**config.mk**
```make
export PLATFORM = ihp-sg13g2
export DESIGN_NAME = eth_tx_sched
export DESIGN_NICKNAME = d
export VERILOG_FILES = /design/src/rtl/eth_pkg.sv /design/src/rtl/arp_retry_timer.sv /design/src/rtl/eth_tx_sched.sv
export SDC_FILE = /design/constraint.sdc
export NUM_CORES = 1
export LEC_CHECK = 0
export ABC_CLOCK_PERIOD_IN_PS = 1300
export BUFFER_PORTS_ARGS = -buffer_cell sg13g2_buf_2
export CAP_MARGIN = 5
export CELL_PAD_IN_SITES_DETAIL_PLACEMENT = 0
export CELL_PAD_IN_SITES_GLOBAL_PLACEMENT = 2
export CORE_ASPECT_RATIO = 0.8
export CORE_MARGIN = 35
export CORE_UTILIZATION = 36
export CTS_BUF_LIST = sg13g2_buf_8
export CTS_CLUSTER_SIZE = 8
export DETAILED_ROUTE_END_ITERATION = 10
export PLACE_DENSITY = 0.83
export SETUP_SLACK_MARGIN = 0.3
export SLEW_MARGIN = 0
export SYNTH_ARGS = -nofsm -noshare
export SYNTH_HDL_FRONTEND = slang
export SYNTH_SLANG_ARGS = --single-unit
```
**constraint.sdc**
```tcl
create_clock -name gmii_txc -period 1.3 [get_ports gmii_txc]
set_clock_uncertainty 0.1 [all_clocks]
set_input_delay 0.195 -clock gmii_txc [delete_from_list [all_inputs] [get_ports gmii_txc]]
set_output_delay 0.195 -clock gmii_txc [all_outputs]
set_load 0.02 [all_outputs]
```
**src/rtl/eth_pkg.sv**
```systemverilog
// rtl/eth_pkg.sv - shared state encoding and ARP frame type constants for the TX scheduler
package eth_pkg;

    typedef enum logic [1:0] {
        S_IDLE = 2'd0,
        S_ARP  = 2'd1,
        S_UDP  = 2'd2,
        S_IFG  = 2'd3
    } state_t;

    localparam logic ARP_TYPE_REQ   = 1'b0;
    localparam logic ARP_TYPE_REPLY = 1'b1;

    // Bits needed for a counter that holds 0 .. n-1.
    function automatic int cnt_width(input int n);
        return (n < 2) ? 1 : $clog2(n);
    endfunction

endpackage

```
**src/rtl/arp_retry_timer.sv**
```systemverilog
// rtl/arp_retry_timer.sv - ARP reply timeout countdown, retry counter and sticky failure flag
module arp_retry_timer
    import eth_pkg::*;
#(
    parameter int RETRY_CYCLES = 125000000,
    parameter int MAX_RETRY    = 3
) (
    input  logic clk,
    input  logic rst_n,
    input  logic arm,
    input  logic arp_done,
    input  logic clear,
    output logic retry_req,
    output logic arp_fail
);

    localparam int TW = cnt_width(RETRY_CYCLES);
    localparam int RW = cnt_width(MAX_RETRY + 1);

    logic [TW-1:0] cnt;
    logic [RW-1:0] retry_cnt;
    logic          armed;

    always_ff @(posedge clk) begin
        if (!rst_n) begin
            cnt       <= '0;
            retry_cnt <= '0;
            armed     <= 1'b0;
            retry_req <= 1'b0;
            arp_fail  <= 1'b0;
        end else begin
            retry_req <= 1'b0;
            if (arp_done || clear) begin
                armed     <= 1'b0;
                retry_cnt <= '0;
                if (clear) begin
                    arp_fail <= 1'b0;
                end
            end else if (armed) begin
                if (cnt == '0) begin
                    armed <= 1'b0;
                    if (retry_cnt < RW'(MAX_RETRY)) begin
                        retry_req <= 1'b1;
                        retry_cnt <= retry_cnt + 1'b1;
                    end else begin
                        arp_fail <= 1'b1;
                    end
                end else begin
                    cnt <= cnt - 1'b1;
                end
            end
            // A request frame that just finished always restarts the wait for its reply.
            if (arm && !arp_done) begin
                armed <= 1'b1;
                cnt   <= TW'(RETRY_CYCLES - 1);
            end
        end
    end

endmodule

```
**src/rtl/eth_tx_sched.sv**
```systemverilog
// rtl/eth_tx_sched.sv - GMII TX scheduler arbitrating ARP and UDP senders with IFG and ARP retry
module eth_tx_sched
    import eth_pkg::*;
#(
    parameter int IFG_CYCLES   = 12,
    parameter int RETRY_CYCLES = 125000000,
    parameter int MAX_RETRY    = 3,
    parameter int TX_TIMEOUT   = 4096
) (
    input  logic       gmii_txc,
    input  logic       rst_n,
    input  logic       arp_req,
    input  logic       arp_req_type,
    input  logic       udp_req,
    input  logic       arp_done,
    input  logic       arp_tx_done,
    input  logic       udp_tx_done,
    input  logic       arp_gmii_en,
    input  logic [7:0] arp_gmii_d,
    input  logic       udp_gmii_en,
    input  logic [7:0] udp_gmii_d,
    output logic       arp_tx_start,
    output logic       arp_tx_type,
    output logic       udp_tx_start,
    output logic       gmii_tx_en,
    output logic [7:0] gmii_txd,
    output logic       arp_fail,
    output logic       busy
);

    localparam int CW = cnt_width((TX_TIMEOUT > IFG_CYCLES) ? TX_TIMEOUT : IFG_CYCLES);

    state_t        state;
    logic [CW-1:0] cnt;
    logic          arp_pend;
    logic          arp_pend_type;
    logic          udp_pend;
    logic          retry_req;
    logic          launch_arp;
    logic          launch_udp;
    logic          in_tx;
    logic          tx_exit;
    logic          arm;
    logic          set_arp;
    logic          ext_req0;

    always_comb begin
        launch_arp = (state == S_IDLE) && arp_pend;
        launch_udp = (state == S_IDLE) && !arp_pend && udp_pend && arp_done;
        in_tx      = (state == S_ARP) || (state == S_UDP);
        tx_exit    = ((state == S_ARP) && arp_tx_done) ||
                     ((state == S_UDP) && udp_tx_done) ||
                     (in_tx && (cnt == CW'(TX_TIMEOUT - 1)));
        arm        = (state == S_ARP) && tx_exit && (arp_tx_type == ARP_TYPE_REQ);
        set_arp    = arp_req || retry_req;
        ext_req0   = arp_req && (arp_req_type == ARP_TYPE_REQ);
    end

    assign busy = (state != S_IDLE);

    arp_retry_timer #(
        .RETRY_CYCLES (RETRY_CYCLES),
        .MAX_RETRY    (MAX_RETRY)
    ) u_retry (
        .clk       (gmii_txc),
        .rst_n     (rst_n),
        .arm       (arm),
        .arp_done  (arp_done),
        .clear     (ext_req0),
        .retry_req (retry_req),
        .arp_fail  (arp_fail)
    );

    always_ff @(posedge gmii_txc) begin
        if (!rst_n) begin
            state         <= S_IDLE;
            cnt           <= '0;
            arp_pend      <= 1'b0;
            arp_pend_type <= ARP_TYPE_REQ;
            udp_pend      <= 1'b0;
            arp_tx_start  <= 1'b0;
            arp_tx_type   <= ARP_TYPE_REQ;
            udp_tx_start  <= 1'b0;
            gmii_tx_en    <= 1'b0;
            gmii_txd      <= 8'h00;
        end else begin
            arp_tx_start <= 1'b0;
            udp_tx_start <= 1'b0;

            // Set beats clear; a reply never gets downgraded to a request while pending.
            arp_pend <= set_arp || (arp_pend && !launch_arp);
            udp_pend <= udp_req || (udp_pend && !launch_udp);
            if (arp_req && (arp_req_type == ARP_TYPE_REPLY)) begin
                arp_pend_type <= ARP_TYPE_REPLY;
            end else if (set_arp && (!arp_pend || launch_arp)) begin
                arp_pend_type <= ARP_TYPE_REQ;
            end

            unique case (state)
                S_IDLE: begin
                    cnt <= '0;
                    if (launch_arp) begin
                        state        <= S_ARP;
                        arp_tx_start <= 1'b1;
                        arp_tx_type  <= arp_pend_type;
                    end else if (launch_udp) begin
                        state        <= S_UDP;
                        udp_tx_start <= 1'b1;
                    end
                end
                S_ARP, S_UDP: begin
                    if (tx_exit) begin
                        state <= S_IFG;
                        cnt   <= '0;
                    end else begin
                        cnt <= cnt + 1'b1;
                    end
                end
                S_IFG: begin
                    // The S_IDLE decision cycle is the last gap cycle, so S_IFG lasts IFG_CYCLES-1 (needs IFG_CYCLES >= 2).
                    if (cnt == CW'(IFG_CYCLES - 2)) begin
                        state <= S_IDLE;
                        cnt   <= '0;
                    end else begin
                        cnt <= cnt + 1'b1;
                    end
                end
                default: state <= S_IDLE;
            endcase

            unique case (state)
                S_ARP: begin
                    gmii_tx_en <= arp_gmii_en;
                    gmii_txd   <= arp_gmii_d;
                end
                S_UDP: begin
                    gmii_tx_en <= udp_gmii_en;
                    gmii_txd   <= udp_gmii_d;
                end
                default: begin
                    gmii_tx_en <= 1'b0;
                    gmii_txd   <= 8'h00;
                end
            endcase
        end
    end

endmodule

```
==> results of run 1 <==
[where the power goes]
| group | switching, mW | total [mW] | internal, mW |
|---|---|---|---|
| combinational | 0.403 | 0.758 | 0.355 |
| clock | 0.577 | 1.56 | 0.981 |
| sequential | 0.0330 | 2.68 | 2.65 |
| total | 1.01 | 5.00 | 3.98 |
[logic make-up after synthesis]
kind of cell	synth area share, %
simple gates	29.0
compound gates	12.5
flops	51.4
buf+inv	2.56
xor+xnor	3.24
mux	1.25
other cells	0.125
[through the flow]
stage                     total power [mW]  setup slack [ns]  setup TNS [ns]
after floorplan                       3.04          -0.00745        -0.00745
after global routing                  5.20            -0.150           -2.54
after global placement                3.29           -0.0439          -0.128
after CTS                             4.97           -0.0162         -0.0767
after detailed placement              3.30           -0.0810          -0.548
final                                 5.00           -0.0794          -0.310
[state kept, by name, summed over array words and instances, names as in the netlist]
name / count
udp_pend: 1
arp_tx_type: 1
arp_pend: 1
u_retry.retry_cnt: 2
gmii_tx_en: 1
u_retry.retry_req: 1
gmii_txd: 8
cnt: 12
u_retry.armed: 1
udp_tx_start: 1
arp_pend_type: 1
arp_tx_start: 1
state: 2
u_retry.cnt: 27
u_retry.arp_fail: 1
[timing repair]
item	CTS	global route
hold endpoints to repair	0	0
pin swaps	41	38
gates resized for setup	41	16
endpoints found under the setup margin	56	55
setup buffers	21	16
cloned	0	0
[worst max-delay path, cell delays in order, from the launching register on]
cell,delay (ns)
dfrbpq_2,0.18
buf_1,0.08
buf_8,0.08
or4_2,0.28
nor3_2,0.20
nand3b_1,0.19
mux2_1,0.17
[area by class of cell]
class                   instances  area share (%)
flip-flops and latches         61            35.5
multi-input cells             255            34.7
repair buffers                166            18.1
tie cells                      61            5.21
clock buffers                  17            4.72
clock inverters                14           0.896
inverters                      13           0.875
[cells in the final DEF (no fill, tap or decap), types with 2 or more instances in the layout]
master	Yosys	final
nor2b_2	0	2
nor4_1	16	4
nor3_2	5	7
a22oi_1	12	12
and2_1	9	9
dfrbpq_2	0	15
inv_2	0	2
nand3b_1	6	6
nand2_2	0	7
tiehi	1	61
nor4_2	3	15
and3_1	4	3
buf_4	0	5
a221oi_1	11	11
or4_1	2	2
or3_1	3	3
and4_1	9	7
inv_1	13	25
buf_1	7	93
nand2_1	17	10
or2_1	4	4
buf_8	0	29
nor2b_1	7	5
nor2_2	1	13
o21ai_1	15	15
a21oi_2	1	11
xnor2_1	6	6
mux2_1	4	4
nand3_1	15	15
buf_2	3	56
a21oi_1	30	20
nand4_1	10	10
nor3_1	18	16
nor2_1	34	22
xor2_1	7	7
or3_2	3	3
dfrbpq_1	61	46
and4_2	0	2
[worst paths after layout]
path	start	end	slack (ns)	depth (start not counted)
setup / recovery	u_retry.cnt[8]	u_retry.cnt[10]	-0.08	6
hold / removal	udp_req	udp_pend	0.03	3
setup reg to reg	u_retry.cnt[8]	u_retry.cnt[10]	-0.08	6
hold reg to reg	u_retry.arp_fail	u_retry.arp_fail	0.20	2
[metal layers]
metal   vias to the layer above  global-route usage [%]  routed length (um)  share of wire, %
Metal5                        -                       0                   0                 0
Metal4                        0                       0                 337               2.6
Metal3                       59                    7.79                5890                45
Metal2                     1429                    11.1                6980                53
Metal1                     1730                       -                   -                 -
==> impl_metrics.yaml, run 1 <==
timing:
  fanout_violations: 1
  finalSetupViolCount: 14
  slew_headroom_pct: 88.6
  period_needed_ns: 1.38
  hold_viol: 0
  period_share_pct: 106
  grt_setup_unrepaired: "yes"
  final_max_slew_viol_count: 0
  setup_slack_ns: -0.0794
  hold_slack_ns: 0.0341
  fmax_ghz: 0.725
  worst_pin_slew_ns: 0.286
yosys:
  syn_avg_cell_area_um2: 17.1
  synth.most_common_cell: "dfrbpq_1"
  ys_top_cells_by_area: "dfrbpq_1 51%, a21oi_1 4.7%, nor2_1 4.2%"
  syn_area_um2: 5820
  synth_top_area_share_pct: 51.4
  yosys_warnings: 1
  synth_area_leader_cell: "dfrbpq_1"
  synth-seq-cells: 61
  ys_top_cells_by_count: "61 x dfrbpq_1, 34 x nor2_1, 30 x a21oi_1, 18 x nor3_1, 17 x nand2_1"
  synth.yosys.seq_area_share_pct: 51.4
  syn_inst: 340
  synthDistinctLibCells: 34
  synthFlopType: "dfrbpq_1"
floorplanning:
  fp.dieH_um: 184
  tap_cells: 0
  pin_count: 40
  start_util_pct: 37.3
  std_cell_rows: 29
  die_w_um: 212
  die_area_um2: 39000
  core_area_um2: 15600
finish:
  multi_input_area_um2: 2950
  area_growth_pct: 46.2
  seq_area_um2: 3020
  fillers: 900
  antenna_cells: 0
  design_area_um2: 8500
  final_cell_count_no_fill: 587
  fin_util_pct: 54.6
  fin_nets: 601
  drive_above_1_share_pct: 29.0
run:
  cap_violations: 0
outcome:
  violations: "fanout limit, setup timing"
  status: "finished, violations left"
critical_path:
  endpoint_kind: "register"
  path_max_fanout: 5
  start_kind: "register"
  critical_path_class: "reg2reg"
  critPathArrivalTime_ns: 1.39
  cp.required_ns: 1.31
clock_network:
  h-tree-depth: 4
  cts_hold_buf: 0
  clock-sinks: 61
  cts_buffers: 17
  root_buffer: "buf_8"
  insertion_delay_ns: 0.23
  cts_tree: "done"
  clockBufferDepth: 2
  path_clk_slew_ns: 0.03
place:
  dp_cells: 519
  place.port_buffers: 39
  place_area_um2: 7430
  gp_congestion: 0.492
  place_hpwl_um: 9980
global_route:
  grt_pass1_wl_um: 20900
  grt_util_all_layers_pct: 4.64
  grt_pass1_vias: 3369
  grt-ovfl-total: 0
  antenna_found_initial: 0
  grt_max_degree: 17
routing:
  route.detailed.drc: 0
  routedWlPerCell_um: 22.5
  detail-route-antenna-nets: 0
  first_iter_violations: 149
  routed_via_density: 5.48
  drt_pre_antenna_iters: 4
  routed_wl_um: 13200
  dr_total_vias: 3218
power:
  cellPowerDensity_nw_per_um2: 588
  leakage_nw: 486
  peakVddDrop_mv: 5.34
hold_path:
  min_path_type: "in2reg"
(Power assumes the default switching activity.)
==> run 2: changes to the inputs <==
--- a/config.mk
+++ b/config.mk
@@ -12,11 +12,11 @@
 export CELL_PAD_IN_SITES_GLOBAL_PLACEMENT = 2
 export CORE_ASPECT_RATIO = 0.8
 export CORE_MARGIN = 35
-export CORE_UTILIZATION = 36
+export CORE_UTILIZATION = 30
 export CTS_BUF_LIST = sg13g2_buf_8
 export CTS_CLUSTER_SIZE = 8
 export DETAILED_ROUTE_END_ITERATION = 10
-export PLACE_DENSITY = 0.83
+export PLACE_DENSITY = 0.72
 export SETUP_SLACK_MARGIN = 0.3
 export SLEW_MARGIN = 0
 export SYNTH_ARGS = -nofsm -noshare
==> impl_metrics.yaml, run 2 (synthesis gave the netlist of run 1 again) <==
clock_network:
  cts_buffers: 17
  cts_tree: "done"
  h-tree-depth: 4
  clock-sinks: 61
  insertion_delay_ns: 0.23
  cts_hold_buf: 0
  root_buffer: "buf_8"
  path_clk_slew_ns: 0.03
  clockBufferDepth: 2
critical_path:
  path_cells: "nor4_2 > buf_2 > nand4_1 > buf_2 > o21ai_1 > buf_1 > o21ai_1 > a21oi_1"
  path_max_fanout: 4
  endpoint_kind: "register"
  start_kind: "register"
  critical_path_class: "reg2reg"
  critPathArrivalTime_ns: 1.38
  cp.required_ns: 1.31
  slowest_delay_ns: 0.19
  cp_slowest_cell: "dfrbpq_2"
routing:
  route.detailed.drc: 0
  dr_total_vias: 3265
  drt_pre_antenna_iters: 5
  routedWlPerCell_um: 23.9
  routed_via_density: 5.48
  first_iter_violations: 149
  detail-route-antenna-nets: 0
  routed_wl_um: 14200
floorplanning:
  die_area_um2: 43900
  std_cell_rows: 32
  fp.dieH_um: 195
  tap_cells: 0
  core_area_um2: 18800
  die_w_um: 226
  start_util_pct: 30.9
  pin_count: 40
global_route:
  grt_util_all_layers_pct: 4.33
  grt-ovfl-total: 0
  grt_max_degree: 17
  grt_pass1_wl_um: 21900
  grt_pass1_vias: 3399
  antenna_found_initial: 0
finish:
  layout_common_cells: "93 x buf_1, 68 x buf_2, 61 x tiehi"
  final_common_cell: "buf_1"
  reg.largest.list: "u_retry.cnt (27), cnt (12), gmii_txd (8)"
  top_register: "u_retry.cnt"
  seq_area_um2: 3020
  largest_register_ffs: 27
  multi_input_area_um2: 3000
  drive_above_1_share_pct: 31.5
  area_growth_pct: 47.8
  antenna_cells: 0
  fin_nets: 609
  fillers: 1195
  final_cell_count_no_fill: 596
place:
  dp_cells: 521
  gp_congestion: 0.485
  place_hpwl_um: 10600
  place.port_buffers: 39
timing:
  finalSetupViolCount: 18
  setup_slack_ns: -0.0700
  slew_headroom_pct: 90.2
  setup_tns_ns: -0.480
  fanout_violations: 1
  fmax_ghz: 0.730
  hold_viol: 0
  worst_pin_slew_ns: 0.245
  period_needed_ns: 1.37
  final_max_slew_viol_count: 0
  period_share_pct: 105
  grt_setup_unrepaired: "yes"
power:
  p_seq_share_pct: 53.0
  leakage_nw: 673
  comb_power_share_pct: 15.5
  clockPowerShare_pct: 31.5
  total_power_mw: 5.05
  switching_share_pct: 21.1
  power_switching_mw: 1.06
  peakVddDrop_mv: 10.9
  cellPowerDensity_nw_per_um2: 587
  p_int_mw: 3.98
hold_path:
  min_path_type: "in2reg"
outcome:
  status: "finished, violations left"
  violations: "fanout limit, setup timing"
run:
  cap_violations: 0
-- run 2: changes by cell type in the layout (fill, tap and decap cells not counted), sizes merged --
cell / delta
inv: +1
buf: +8
-- run 2: final timing paths --
| check | startpoint | to | slack, ns | cells after the start |
|---|---|---|---|---|
| worst min register to register | arp_pend_type | arp_tx_type | 0.20 | 2 |
| worst max register to register | u_retry.cnt[8] | u_retry.cnt[6] | -0.07 | 8 |
| worst min-delay path | udp_req | udp_pend | 0.04 | 3 |
| worst max-delay path | u_retry.cnt[8] | u_retry.cnt[6] | -0.07 | 8 |
-- run 2: cell type report --
class	instances	share of cell area, %
inverter	13	0.866
clock inverter	15	0.950
tie	61	5.15
multi-input combinational	255	34.9
sequential	61	35.2
clock buffer	17	4.67
timing repair buffer	174	18.3
-- run 2: worst max-delay path: cells and delay by family, from the launching register on --
family	cells	cell delay, ns
AOI/OAI and AO/OA	3	0.30
DFF	1	0.19
buffers and inverters	3	0.38
and+or+nand+nor	2	0.28
-- run 2: per-layer routing --
metal   vias to the layer above  track usage [%]  wire length, um
Metal1                     1753                -                -
Metal2                     1464             10.3             7660
Metal3                       48             7.27             6360
Metal4                        0           0.0192              231
Metal5                        -                0                0
-- run 2: repair_timing --
action                                  CTS  global route
setup buffers                            35             8
resized for setup                        52            24
pin swaps                                57            34
endpoints found under the setup margin   56            58
cloned                                    0             0
-- run 2: per-stage QoR --
step | hold slack (ns) | util, % | setup slack (ns) | instance area, um2
4_1_cts | 0.0205 | 44.6 | -0.0526 | 8400
6_report | 0.0352 | 45.7 | -0.0700 | 8590
2_1_floorplan | 0.160 | - | -0.00745 | 6420
3_3_place_gp | 0.186 | 39.6 | -0.0850 | 7440
3_5_place_dp | 0.199 | 39.6 | -0.165 | 7440
5_1_grt | 0.0201 | 45.7 | -0.175 | 8590
-- run 2: power by group through the flow --
stage                     logic (mW)  registers (mW)  clock network, mW
after floorplan                0.333            2.71                  0
after detailed placement       0.616            2.69                  0
after global placement         0.611            2.69                  0
after CTS                      0.724            2.67               1.63
after global routing           0.851            2.68               1.71
final                          0.785            2.67               1.59
